## config.mk

```make
export PLATFORM = asap7
export DESIGN_NAME = load_store_unit
export DESIGN_NICKNAME = d
export VERILOG_FILES = /design/src/rtl/load_store_unit_pkg.sv /design/src/rtl/lsu_load_align.sv /design/src/rtl/load_store_unit.sv
export SDC_FILE = /design/constraint.sdc
export NUM_CORES = 1
export LEC_CHECK = 0
export ABC_CLOCK_PERIOD_IN_PS = 240
export BUFFER_PORTS_ARGS = -buffer_cell BUFx2_ASAP7_75t_R
export CAP_MARGIN = 20
export CELL_PAD_IN_SITES_DETAIL_PLACEMENT = 2
export CELL_PAD_IN_SITES_GLOBAL_PLACEMENT = 2
export CORE_MARGIN = 0.75
export CORE_UTILIZATION = 29
export CORNER = TC
export DETAILED_ROUTE_END_ITERATION = 16
export GPL_ROUTABILITY_DRIVEN = 0
export MAX_ROUTING_LAYER = M5
export PLACE_DENSITY_LB_ADDON = 0.1
export SYNTH_ARGS = -nofsm -noshare
export SYNTH_HDL_FRONTEND = slang
export SYNTH_SLANG_ARGS = --single-unit
```

## constraint.sdc

```tcl
# times in ps, capacitances in fF
create_clock -name clk -period 240 [get_ports clk]
set_input_delay 12 -clock clk [delete_from_list [all_inputs] [get_ports clk]]
set_output_delay 12 -clock clk [all_outputs]
set_load 2 [all_outputs]
```

## src/rtl/load_store_unit_pkg.sv

```systemverilog
// Shared RISC-V definitions: access types, LSU state encoding and LSU helpers.
package riscv_definitions;

    typedef enum logic [2:0] {
        BYTE   = 3'd0,
        HALF   = 3'd1,
        WORD   = 3'd2,
        BYTE_U = 3'd3,
        HALF_U = 3'd4
    } memAccessType_t;

    typedef enum logic [1:0] {
        LSU_IDLE = 2'd0,
        LSU_BUS  = 2'd1,
        LSU_RESP = 2'd2
    } lsu_state_t;

    localparam int LSU_TIMEOUT_DEFAULT = 16;

    // Codes 5-7 are not access types and are rejected like a misaligned access.
    function automatic logic lsu_req_bad(input logic [2:0] t, input logic [1:0] a);
        case (t)
            BYTE, BYTE_U: lsu_req_bad = 1'b0;
            HALF, HALF_U: lsu_req_bad = a[0];
            WORD:         lsu_req_bad = (a != 2'b00);
            default:      lsu_req_bad = 1'b1;
        endcase
    endfunction

    function automatic logic [3:0] lsu_byte_en(input logic [2:0] t, input logic [1:0] a);
        case (t)
            BYTE, BYTE_U: lsu_byte_en = 4'b0001 << a;
            HALF, HALF_U: lsu_byte_en = 4'b0011 << a;
            default:      lsu_byte_en = 4'b1111;
        endcase
    endfunction

endpackage

```

## src/rtl/lsu_load_align.sv

```systemverilog
// Picks the addressed byte/half out of a bus word and sign- or zero-extends it.
module lsu_load_align
    import riscv_definitions::*;
#(
    parameter int DATA_WIDTH = 32
) (
    input  logic [DATA_WIDTH-1:0] rdata_i,
    input  logic [1:0]            addr_lo_i,
    input  logic [2:0]            type_i,
    output logic [DATA_WIDTH-1:0] data_o
);

    logic [7:0]  byte_sel;
    logic [15:0] half_sel;

    always_comb begin
        byte_sel = rdata_i[8*addr_lo_i +: 8];
        half_sel = addr_lo_i[1] ? rdata_i[31:16] : rdata_i[15:0];
        case (type_i)
            BYTE:    data_o = {{24{byte_sel[7]}}, byte_sel};
            BYTE_U:  data_o = {24'd0, byte_sel};
            HALF:    data_o = {{16{half_sel[15]}}, half_sel};
            HALF_U:  data_o = {16'd0, half_sel};
            default: data_o = rdata_i;
        endcase
    end

endmodule

```

## src/rtl/load_store_unit.sv

```systemverilog
// Single-outstanding load/store unit: request latch, bus handshake with timeout,
// one-cycle response pulse.
//
// state    | meaning
// IDLE     | ready for a request
// BUS      | mem_req held until mem_ack or timeout
// RESP     | rsp_valid pulse, then back to IDLE
module load_store_unit
    import riscv_definitions::*;
#(
    parameter int DATA_WIDTH     = 32,
    parameter int TIMEOUT_CYCLES = LSU_TIMEOUT_DEFAULT
) (
    input  logic                  clk,
    input  logic                  rst,
    input  logic                  req_valid,
    output logic                  req_ready,
    input  logic                  req_we,
    input  logic [DATA_WIDTH-1:0] req_addr,
    input  logic [DATA_WIDTH-1:0] req_wdata,
    input  logic [2:0]            req_type,
    output logic                  rsp_valid,
    output logic [DATA_WIDTH-1:0] rsp_rdata,
    output logic                  rsp_err,
    output logic                  mem_req,
    output logic                  mem_we,
    output logic [DATA_WIDTH-1:0] mem_addr,
    output logic [DATA_WIDTH-1:0] mem_wdata,
    output logic [3:0]            mem_be,
    input  logic                  mem_ack,
    input  logic [DATA_WIDTH-1:0] mem_rdata
);

    localparam int CW = $clog2(TIMEOUT_CYCLES + 1);

    lsu_state_t            state_q, state_d;
    logic                  we_q, we_d;
    logic [DATA_WIDTH-1:0] addr_q, addr_d;
    logic [DATA_WIDTH-1:0] wdata_q, wdata_d;
    logic [2:0]            type_q, type_d;
    logic [DATA_WIDTH-1:0] rdata_q, rdata_d;
    logic                  err_q, err_d;
    logic [CW-1:0]         cnt_q, cnt_d;
    logic [DATA_WIDTH-1:0] load_data;

    always_ff @(posedge clk) begin
        if (rst) begin
            state_q <= LSU_IDLE;
            we_q    <= 1'b0;
            addr_q  <= '0;
            wdata_q <= '0;
            type_q  <= '0;
            rdata_q <= '0;
            err_q   <= 1'b0;
            cnt_q   <= '0;
        end else begin
            state_q <= state_d;
            we_q    <= we_d;
            addr_q  <= addr_d;
            wdata_q <= wdata_d;
            type_q  <= type_d;
            rdata_q <= rdata_d;
            err_q   <= err_d;
            cnt_q   <= cnt_d;
        end
    end

    always_comb begin
        state_d = state_q;
        we_d    = we_q;
        addr_d  = addr_q;
        wdata_d = wdata_q;
        type_d  = type_q;
        rdata_d = rdata_q;
        err_d   = err_q;
        cnt_d   = cnt_q;
        case (state_q)
            LSU_IDLE: begin
                if (req_valid) begin
                    we_d    = req_we;
                    addr_d  = req_addr;
                    wdata_d = req_wdata;
                    type_d  = req_type;
                    rdata_d = '0;
                    cnt_d   = '0;
                    err_d   = lsu_req_bad(req_type, req_addr[1:0]);
                    state_d = err_d ? LSU_RESP : LSU_BUS;
                end
            end
            LSU_BUS: begin
                // An ack arriving on the last allowed cycle still counts as success.
                if (mem_ack) begin
                    rdata_d = mem_rdata;
                    state_d = LSU_RESP;
                end else if (cnt_q == CW'(TIMEOUT_CYCLES - 1)) begin
                    err_d   = 1'b1;
                    state_d = LSU_RESP;
                end else begin
                    cnt_d = cnt_q + 1'b1;
                end
            end
            LSU_RESP: state_d = LSU_IDLE;
            default:  state_d = LSU_IDLE;
        endcase
    end

    lsu_load_align #(.DATA_WIDTH(DATA_WIDTH)) u_align (
        .rdata_i   (rdata_q),
        .addr_lo_i (addr_q[1:0]),
        .type_i    (type_q),
        .data_o    (load_data)
    );

    always_comb begin
        req_ready = (state_q == LSU_IDLE);
        rsp_valid = (state_q == LSU_RESP);
        rsp_err   = rsp_valid && err_q;
        rsp_rdata = (rsp_valid && !we_q && !err_q) ? load_data : '0;
        mem_req   = 1'b0;
        mem_we    = 1'b0;
        mem_addr  = '0;
        mem_wdata = '0;
        mem_be    = 4'b0000;
        if (state_q == LSU_BUS) begin
            mem_req  = 1'b1;
            mem_we   = we_q;
            mem_addr = {addr_q[DATA_WIDTH-1:2], 2'b00};
            mem_be   = lsu_byte_en(type_q, addr_q[1:0]);
            case (type_q)
                BYTE, BYTE_U: mem_wdata = {4{wdata_q[7:0]}};
                HALF, HALF_U: mem_wdata = {2{wdata_q[15:0]}};
                default:      mem_wdata = wdata_q;
            endcase
        end
    end

endmodule

```

==> implementation parameters, run 1 <==
Parameter                              Value

Run status
  Result of the run    complete, but fails checks
  Violated checks    setup timing

Critical path
  FF-to-FF Start    state_q[1]
  Largest fanout on the critical path    7
  Kind of end point of the critical path    primary output
  Register-to-Register Setup Slack    -48 ps
  Cell-by-cell trace of the critical path    BUFx6f, NAND2x2, OA211x2, OA211x2, AO221x1, BUFx3
  Worst reg-to-reg path cell count    10
  Slowest Stage Delay on Critical Path    67 ps
  Most common cell type on the critical path    OA211x2_ASAP7_75t_R
  Worst path required time    228 ps
  CP Class    reg -> out
  Destination of the worst register-to-register timing path    rdata_q[4]
  Critical path launch point type    flop
  Data arrival time of the critical path    317 ps
  CP max stage cell    DFFHQNx1_ASAP7_75t_R

Final layout
  Total non-filler cell area in the finished layout    148 µm²
  Share of final-layout standard cells stronger than drive strength 1    67.3%
  Nets    1327
  Number of fill cells in the layout    2065
  Commonest cells after routing, fill and taps aside    BUFx2_ASAP7_75t_R, DFFHQNx1_ASAP7_75t_R, BUFx3_ASAP7_75t_R
  Number of diodes added for antenna fixing    0
  Syn-to-layout area delta    65.1%
  Most frequent standard cell in the layout excluding fill and tap cells    BUFx2_ASAP7_75t_R

STA
  Unrepaired setup endpoints after global routing    yes
  Final clock skew    between 3 and 4 ps
  Setup-violating endpoint count in the final report    208
  Final worst-path setup slack    -89.1 ps
  Final hold vios    0
  Final clock period utilization by the worst path    137%
  Worst slew pin tran    86.7 ps
  Hold slack    around 4.2 ps
  Fin crit period    329 ps
  Worst-case headroom to the max-slew limit    72.9%
  Final count of pins violating max slew    0
  Timing-limited maximum frequency    between 3000 and 4000 MHz

Route
  Count of routing violations after the opening detailed-route iteration    138
  WL final    ~3.3 mm
  First-pass iteration count of the detailed router    4
  Remaining antenna violation count    0
  Via count    around 8.8k
  Average detailed-routed wire length per instance    2.41 µm
  Post-route DRC violation count    0
  Post-DR vias/cell    6.48

Clock network
  Worst-Skew Late Latency    approximately 68 ps
  Clock tree from TritonCTS    built
  Cell at the root of the clock tree    BUFx4_ASAP7_75t_R
  Number of clock sinks    108
  Buffer levels on the longest clock path    2
  Clock H-tree levels    3
  CTS Buf Count    9
  Clock Pin Slew Worst Setup and Hold Paths    33 ps

Worst hold path
  Type of the tightest min-delay check    in -> reg
  Worst hold path endpoint    we_q
  Worst min-delay path startpoint    req_we
  Hold depth    4

Floorplanning
  Die ar.    roughly 360 µm²
  Row Count    64
  Initial core utilization    a little under 30%
  Count of boundary I/O pins    209
  Core region area    303 µm²
  Width of the die    19.1 µm
  Die height    19.1 µm

Placement
  Buffers added on ports    around 210
  Instance area at placement    111 µm²
  Post-DP HPWL    2.06 mm

Job
  Max Cap Viol    0

Logic synthesis
  Distinct cell type count of the synthesized netlist    36
  Primary flip-flop cell chosen by synthesis mapping    DFFHQNx1_ASAP7_75t_R
  Warning count from the yosys run    1
  Cells after synthesis    just over 700
  Largest area contributor in the synthesized netlist    DFFHQNx1_ASAP7_75t_R
  Sequential fraction of the synthesis area    about a third
  Synthesized area    89.6 µm²
  Yosys reg bits    108
  Synthesized area per cell    0.124 µm²
  Biggest area contributors in the synthesized netlist    DFFHQNx1_ASAP7_75t_R, OA211x2_ASAP7_75t_R, NOR2x1_ASAP7_75t_R, NAND2x1_ASAP7_75t_R, OA21x2_ASAP7_75t_R
  Top cell type's share of synthesized area    35.2%
  Post-synthesis async set-or-reset flop share    0%

Power
  Leak Pwr    0.166 µW
  P per Cell Area    approximately 10000 nW/µm²
  Total power    1500 µW
  Worst VDD drop    2.81 mV

Global route
  First-pass GRT wire length    4.68 mm
  Via count of the first global-routing pass    8979
  Largest net degree at the start of global routing    43
  All-Layer GR Usage    roughly an eighth
  Total grt overflow    0
-- state kept, by name, indices dropped and copies added (netlist names) --
register and flops:
wdata_q 32, state_q 2, type_q 3, cnt_q 5, rdata_q 32, addr_q 32, err_q 1, we_q 1
-- Yosys cell counts (2+ instances only) --
cell and n:
AO211x2_ASAP7_75t_R 2, OAI22x1_ASAP7_75t_R 5, AND3x1_ASAP7_75t_R 55, BUFx2_ASAP7_75t_R 54, INVx2_ASAP7_75t_R 2, OR2x2_ASAP7_75t_R 22, OA222x2_ASAP7_75t_R 7, NOR2x1_ASAP7_75t_R 94
DFFHQNx1_ASAP7_75t_R 108, AO31x2_ASAP7_75t_R 2, AO21x1_ASAP7_75t_R 20, OAI21x1_ASAP7_75t_R 4, OA211x2_ASAP7_75t_R 94, AOI21x1_ASAP7_75t_R 3, OR3x1_ASAP7_75t_R 4, AND2x2_ASAP7_75t_R 17
AOI211x1_ASAP7_75t_R 2, OA21x2_ASAP7_75t_R 58, AND4x1_ASAP7_75t_R 4, NAND2x1_ASAP7_75t_R 72, BUFx3_ASAP7_75t_R 10, OA22x2_ASAP7_75t_R 2, INVx1_ASAP7_75t_R 53, OR4x1_ASAP7_75t_R 4
AO221x1_ASAP7_75t_R 15
-- cell families after synthesis --
group / synth area share, %
buffers and inverters: 8.38
AND/OR/NAND/NOR: 27.4
XOR/XNOR: 0.358
flip-flops: 35.2
other: 0.0488
AO/OA/AOI/OAI: 28.6
-- routing by layer --
| layer | GRT usage [%] | vias up | wire length (µm) |
|---|---|---|---|
| M1 | - | 3510 | - |
| M5 | 2.69 | 0 | 107 |
| M7 | - | - | 0 |
| M4 | 2.57 | 122 | 172 |
| M3 | 21.3 | 352 | 1680 |
| M2 | 22.0 | 4802 | 1320 |
| M6 | - | 0 | 0 |
-- area by class of cell --
class | count | area (µm²) | area share [%]
clock buffers | 11 | 1.20 | 0.808
clock inverters | 5 | 0.729 | 0.493
inverters | 55 | 2.51 | 1.70
multi-input cells | 495 | 53.2 | 35.9
flip-flops and latches | 108 | 31.5 | 21.3
well taps | 128 | 3.73 | 2.52
tie cells | 2 | 0.0875 | 0.0591
repair buffers | 552 | 55.0 | 37.2
-- worst max-delay path: cells and delay by family, from the launching register on --
kind	cells	cell delay [ps]
flops	1	67
compound gates	3	122
simple gates	1	10
buf+inv	2	48
-- stage by stage --
stage                     util (%)  setup TNS (ps)  setup WS (ps)  cells
after floorplan                  -               0          0.290    725
after global placement        36.7           -1083          -19.5   1066
after detailed placement      36.7           -1443          -23.8   1066
after CTS                     45.8          -10008          -91.5   1318
after global routing          48.8          -11553           -100   1356
final                         48.8           -9799          -89.1   1356
-- worst max path at each step --
stage | startpoint | to | slack (ps) | depth (start not counted)
after global routing | type_q[0] | rsp_rdata[9] | -100 | 6
after CTS | addr_q[1] | rsp_rdata[10] | -91 | 6
after floorplan | addr_q[1] | rsp_rdata[30] | 0.3 | 5
after global placement | type_q[0] | rsp_rdata[30] | -20 | 5
after detailed placement | type_q[0] | rsp_rdata[30] | -24 | 5
final | addr_q[1] | rsp_rdata[10] | -89 | 6
-- power breakdown --
part | switching (µW) | total [µW] | internal, µW
sequential | 40.9 | 620 | 579
clock | 199 | 303 | 104
combinational | 245 | 576 | 330
total | 485 | 1500 | 1010
-- timing repair --
item,in CTS,in global routing
endpoints found under the setup margin,140,211
setup buffers,29,25
hold buffers,197,9
endpoints found under the hold margin,104,9
gates cloned,11,12
gates resized for setup,209,117
pin swaps,63,64
Power figures use the tool's default switching activity.
==> run 2, diff against run 1 <==
ABC_CLOCK_PERIOD_IN_PS = 340   (was 240)
CORE_UTILIZATION = 33   (was 29)
clock period = 340 ps   (was 240 ps; I/O delays follow)
==> run 2 against run 1 <==
The run now ends clean. Setup slack better by 91 ps. Total power is 37% lower. Count of clock-buffer cells in the layout is 1 lower. Sequential share of layout area is 3.4 points higher. Register-to-register slack better by 63 ps. Via count is 3.3% lower. Routed wire length is 11% lower. Critical endpoint is now mem_be[2]. Largest power group unchanged.
==> implementation parameters, run 2 (synthesis results as in run 1) <==
Parameter                              Value

Run status
  Result of the run    finished, final reports clean

STA
  Unrepaired setup endpoints after global routing    yes
  Worst-case headroom to the max-slew limit    52.7%
  Hold slack    3.22 ps
  Final clock skew    5.94 ps
  Setup-violating endpoint count in the final report    0
  Timing-limited maximum frequency    2950 MHz
  Fin crit period    339 ps
  Final hold vios    0
  Worst slew pin tran    151 ps
  Final count of pins violating max slew    0
  Final clock period utilization by the worst path    99.6%

Final layout
  Number of fill cells in the layout    between 1.5k and 2k
  Most frequent standard cell in the layout excluding fill and tap cells    BUFx2_ASAP7_75t_R
  Leading registers by flop count    addr_q (32), rdata_q (32), wdata_q (32)
  Nets    1220
  Non-Filler Instances    between 1k and 1.5k
  Number of diodes added for antenna fixing    0
  Sequential standard cell area    31.5 µm²
  Area taken by multi-input logic gates    51.0 µm²
  Total non-filler cell area in the finished layout    approximately 130 µm²
  Share of final-layout standard cells stronger than drive strength 1    61.2%
  Syn-to-layout area delta    42.3%
  Commonest cells after routing, fill and taps aside    BUFx2_ASAP7_75t_R, DFFHQNx1_ASAP7_75t_R, OA211x2_ASAP7_75t_R

Floorplanning
  Die height    18.0 µm
  Row Count    60
  Die ar.    323 µm²
  Count of boundary I/O pins    209
  Initial core utilization    33.7%
  Core region area    266 µm²
  Width of the die    18.0 µm

Placement
  Instance area at placement    around 110 µm²
  Post-DP HPWL    around 1.9 mm
  Buffers added on ports    about 210
  Number of cells in the design after placement    1005

Power
  Worst VDD drop    2.51 mV
  Total power    951 µW
  P per Cell Area    7460 nW/µm²
  Leak Pwr    0.127 µW

Clock network
  Clock H-tree levels    3
  Cell at the root of the clock tree    BUFx4_ASAP7_75t_R
  Buffer levels on the longest clock path    2
  Clock Pin Slew Worst Setup and Hold Paths    39 ps
  CTS Buf Count    9
  Number of clock sinks    108
  Worst-Skew Late Latency    roughly 70 ps
  Clock tree from TritonCTS    built

Route
  Post-route DRC violation count    0
  Count of routing violations after the opening detailed-route iteration    214
  Average detailed-routed wire length per instance    2.36 µm
  Post-DR vias/cell    6.85
  First-pass iteration count of the detailed router    5
  WL final    2.92 mm
  Via count    8497
  Remaining antenna violation count    0

Global route
  Largest net degree at the start of global routing    64
  Total grt overflow    0
  First-pass GRT wire length    4.40 mm
  Via count of the first global-routing pass    8557
  All-Layer GR Usage    between 10% and 20%

Critical path
  CP Class    reg -> out
  Critical path launch point type    flop
  Data arrival time of the critical path    322 ps
  Slowest Stage Delay on Critical Path    80 ps
  Largest fanout on the critical path    5
  CP max stage cell    DFFHQNx2_ASAP7_75t_R
  WP buf/inv    3
  Cell-by-cell trace of the critical path    BUFx6f, XOR2x2, BUFx3, AND4x1, AOI211x1, NOR2x1, BUFx3
  Worst path required time    323 ps
  Kind of end point of the critical path    primary output
  Cell family contributing the most delay on the critical path    flip-flops
  Most common cell type on the critical path    BUFx3_ASAP7_75t_R

Worst hold path
  Type of the tightest min-delay check    in -> reg

Job
  Max Cap Viol    0
run 2: area by class of cell:
class	count	share of cell area [%]
inverter	55	1.97
timing repair inverter	1	0.0457
timing repair buffer	444	28.4
sequential	108	24.7
multi-input combinational	495	40.0
tap	120	2.74
clock inverter	6	1.21
clock buffer	10	0.812
tie	2	0.0686
run 2: where the power goes:
| group | switching [µW] | internal, µW | total (µW) |
|---|---|---|---|
| Clock | 151 | 68.3 | 220 |
| Sequential | 24.0 | 409 | 433 |
| Combinational | 147 | 152 | 299 |
| Total | 322 | 629 | 951 |
run 2: metal layers:
| layer | GRT usage (%) | wire length (µm) |
|---|---|---|
| M7 | - | 0 |
| M6 | - | 0 |
| M2 | 24.0 | 1180 |
| M3 | 21.5 | 1430 |
| M4 | 2.46 | 193 |
| M5 | 3.35 | 117 |
run 2: stage by stage:
step	utilization, %	setup TNS [ps]	setup WS (ps)
floorplan	-	0	95.3
global placement	39.6	0	40.3
detailed placement	39.6	0	36.2
CTS	46.5	-3.20	-2.70
global route	47.9	-329	-14.3
finish	47.9	0	1.49
run 2: worst paths after layout:
kind / start / to / slack [ps] / cells after the start
worst min register to register: cnt_q[2] / cnt_q[2] / 72 / 2
worst max register to register: state_q[1] / rdata_q[18] / 16 / 7
worst min-delay path: req_addr[18] / addr_q[18] / 3 / 4
worst max-delay path: type_q[0] / mem_be[2] / 1 / 7
run 2: tightest hold or removal path, delay by kind of cell:
| kind | cells | cell delay, ps |
|---|---|---|
| buffers and inverters | 3 | 48 |
| AOI/OAI and AO/OA | 1 | 30 |
run 2: repair_timing:
action,4_1_cts,5_1_grt
cloned,2,5
endpoints found under the hold margin,101,4
hold buffers,186,4
setup endpoints to repair,53,90
resized for setup,17,82
pin swaps,4,21
setup buffers,14,9
==> run 3, diff against run 2 <==
SYNTH_HIERARCHICAL = 1   (was unset)
SYNTH_MINIMUM_KEEP_SIZE = 0   (was unset)
==> run 3 against run 2 <==
Final cell count up 10%. Design area up 8.5%. Clock skew down 0.27 ps. The run now ends with setup timing unresolved. Largest cell class unchanged. Critical path type unchanged. Sequential power about the same. Routed wire length up 6.6%. Maximum frequency down 3.9%. Synthesized cell count up 14%. Sequential share of layout area down 2.0 points. Via count up 6.5%. Flip-flop and latch count unchanged. Hold slack better by 2.3 ps.
==> implementation parameters, run 3 <==
Parameter                              Value

Global route
  Largest net degree at the start of global routing    70
  Total grt overflow    0
  First-pass GRT wire length    between 4 and 5 mm
  All-Layer GR Usage    between 10% and 20%
  Via count of the first global-routing pass    9040

Route
  M4 layer wire length in the routed design    198 µm
  Average detailed-routed wire length per instance    2.28 µm
  Post-route DRC violation count    0
  WL final    3.12 mm
  Wire length on M2    1.32 mm
  Sum of M3 wire segment lengths after detailed routing    1.48 mm
  First-pass iteration count of the detailed router    4
  Remaining antenna violation count    0
  Count of routing violations after the opening detailed-route iteration    157
  Via count    9052
  Post-DR vias/cell    6.63

STA
  Worst slew pin tran    120 ps
  Final clock period utilization by the worst path    104%
  Setup-violating endpoint count in the final report    32
  Final clock skew    5.67 ps
  Timing-limited maximum frequency    ~2800 MHz
  Final hold vios    0
  Final worst-path setup slack    -12.3 ps
  Final count of pins violating max slew    0
  Fin crit period    352 ps
  Worst-case headroom to the max-slew limit    62.5%
  Unrepaired setup endpoints after global routing    yes

Clock network
  CTS Buf Count    9
  Cell at the root of the clock tree    BUFx4_ASAP7_75t_R
  Clock Pin Slew Worst Setup and Hold Paths    37 ps
  Clock tree from TritonCTS    built
  Buffer levels on the longest clock path    2
  Worst-Skew Late Latency    71 ps
  Clock H-tree levels    3
  Number of clock sinks    108

Critical path
  FF-to-FF Start    state_q[0]
  Data arrival time of the critical path    335 ps
  Kind of end point of the critical path    primary output
  Register-to-Register Setup Slack    56 ps
  Destination of the worst register-to-register timing path    wdata_q[15]
  Worst path required time    about 320 ps
  Critical path launch point type    flop
  Worst reg-to-reg path cell count    6
  Largest fanout on the critical path    8
  CP Class    reg -> out

Final layout
  Syn-to-layout area delta    40.8%
  Nets    1338
  Share of final-layout standard cells stronger than drive strength 1    between 60% and 70%
  Most frequent standard cell in the layout excluding fill and tap cells    BUFx2_ASAP7_75t_R
  Leading registers by flop count    addr_q (32), rdata_q (32), wdata_q (32)
  Number of diodes added for antenna fixing    0
  Number of fill cells in the layout    around 2.1k
  Non-Filler Instances    1365
  Core utilization of the finished layout    47.2%
  Commonest cells after routing, fill and taps aside    BUFx2_ASAP7_75t_R, DFFHQNx1_ASAP7_75t_R, OA211x2_ASAP7_75t_R
  Total non-filler cell area in the finished layout    138 µm²

Worst hold path
  Type of the tightest min-delay check    in -> reg
  Worst hold path endpoint    wdata_q[18]
  Worst min-delay path startpoint    req_wdata[18]
  Hold depth    4

Logic synthesis
  Synthesized area    98.3 µm²
  Largest area contributor in the synthesized netlist    DFFHQNx1_ASAP7_75t_R
  Top cell type's share of synthesized area    between 30% and 40%
  Top-count cell post-synth    DFFHQNx1_ASAP7_75t_R
  Distinct cell type count of the synthesized netlist    39
  Biggest area contributors in the synthesized netlist    DFFHQNx1_ASAP7_75t_R, OA211x2_ASAP7_75t_R, NAND2x1_ASAP7_75t_R, NOR2x1_ASAP7_75t_R, AND2x2_ASAP7_75t_R
  Cells after synthesis    824
  Most used standard cells in the synthesized netlist    DFFHQNx1_ASAP7_75t_R, OA211x2_ASAP7_75t_R, NAND2x1_ASAP7_75t_R, NOR2x1_ASAP7_75t_R, AND2x2_ASAP7_75t_R
  Post-synthesis async set-or-reset flop share    0%
  Yosys reg bits    108
  Warning count from the yosys run    33
  Primary flip-flop cell chosen by synthesis mapping    DFFHQNx1_ASAP7_75t_R
  Sequential fraction of the synthesis area    between 30% and 40%
  Synthesized area per cell    between 0.1 and 0.15 µm²

Placement
  Number of cells in the design after placement    1096
  Buffers added on ports    around 200
  Post-placement setup slack    about 23 ps
  Post-DP HPWL    1.93 mm
  Instance area at placement    about 110 µm²

Floorplanning
  Row Count    63
  Count of boundary I/O pins    209
  Die height    approximately 19 µm
  Initial core utilization    33.5%
  Core region area    293 µm²
  Die ar.    ~350 µm²
  Width of the die    18.8 µm

Power
  P per Cell Area    7340 nW/µm²
  Leak Pwr    0.143 µW
  Worst VDD drop    about 2.4 mV
  Total power    ~1000 µW

Run status
  Result of the run    complete, but fails checks
  Violated checks    setup timing

Job
  Max Cap Viol    0
-- run 3: changes by cell type after synthesis, moves of 8 or more --
cell / change
AND2x2_ASAP7_75t_R: +56
NOR2x1_ASAP7_75t_R: -19
AND3x1_ASAP7_75t_R: -16
OR3x2_ASAP7_75t_R: +16
OR3x1_ASAP7_75t_R: +13
AO221x1_ASAP7_75t_R: -11
INVx1_ASAP7_75t_R: +10
AO22x1_ASAP7_75t_R: +8
AOI22x1_ASAP7_75t_R: +8
-- run 3: final cells by class --
cell class                      instances  area, µm²  share of cell area, %
Tap cell                              126       3.67                   2.66
Inverter                               69       3.30                   2.38
Sequential cell                       108       31.5                   22.8
Multi-Input combinational cell        570       58.1                   42.0
Clock buffer                           10      0.991                  0.717
Timing Repair Buffer                  473       39.1                   28.2
Tie cell                                2     0.0875                 0.0632
Timing Repair inverter                  1     0.0729                 0.0527
Clock inverter                          6       1.57                   1.14
-- run 3: how the worst max path moves through the flow --
stage / end / from
2_1_floorplan: rsp_rdata[31] / type_q[0]
3_3_place_gp: rsp_rdata[18] / addr_q[1]
3_5_place_dp: rsp_rdata[20] / addr_q[1]
4_1_cts: rsp_rdata[15] / addr_q[1]
5_1_grt: rsp_rdata[31] / addr_q[1]
6_report: rsp_rdata[1] / addr_q[1]
-- run 3: per-stage QoR --
step	hold slack (ps)	setup TNS [ps]
6_report	5.53	-266
3_3_place_gp	40.4	0
4_1_cts	0.271	-434
5_1_grt	0.0524	-671
2_1_floorplan	11.7	0
3_5_place_dp	39.7	0
-- run 3: power by group --
part / internal (µW) / switching, µW
Combinational: 190 / 172
Sequential: 409 / 26.2
Clock: 66.5 / 151
-- run 3: logic make-up after synthesis --
kind of cell | synth area share (%)
and+or+nand+nor | 30.9
AOI/OAI and AO/OA | 26.4
buffers and inverters | 10.3
DFF | 32.1
xor gates and xnor gates | 0.326
other | 0.0445
-- run 3: worst max-delay path: stages, from the launching register on --
cell and delay [ps]:
DFFHQNx1_ASAP7_75t_R 67, INVx3_ASAP7_75t_R 24, BUFx12f_ASAP7_75t_R 28, BUFx6f_ASAP7_75t_R 19
AND2x4_ASAP7_75t_R 18, AO21x1_ASAP7_75t_R 23, AO222x2_ASAP7_75t_R 42, AND2x2_ASAP7_75t_R 23
BUFx6f_ASAP7_75t_R 18
-- run 3: metal layers --
metal  GRT usage (%)  up-vias  part of all wire, %
M1                 -     3631                    -
M2              24.2     4908                   42
M3              21.6      386                   47
M4              3.44      127                  6.4
M5              2.95        0                  4.1
M6                 -        0                    0
M7                 -        -                    0
-- run 3: what timing repair did --
item	4_1_cts	5_1_grt
hold buffers	205	4
gates resized for setup	87	40
endpoints found under the hold margin	106	4
endpoints found under the setup margin	59	60
setup buffers	26	8
pin swaps	16	19
gates cloned	12	1
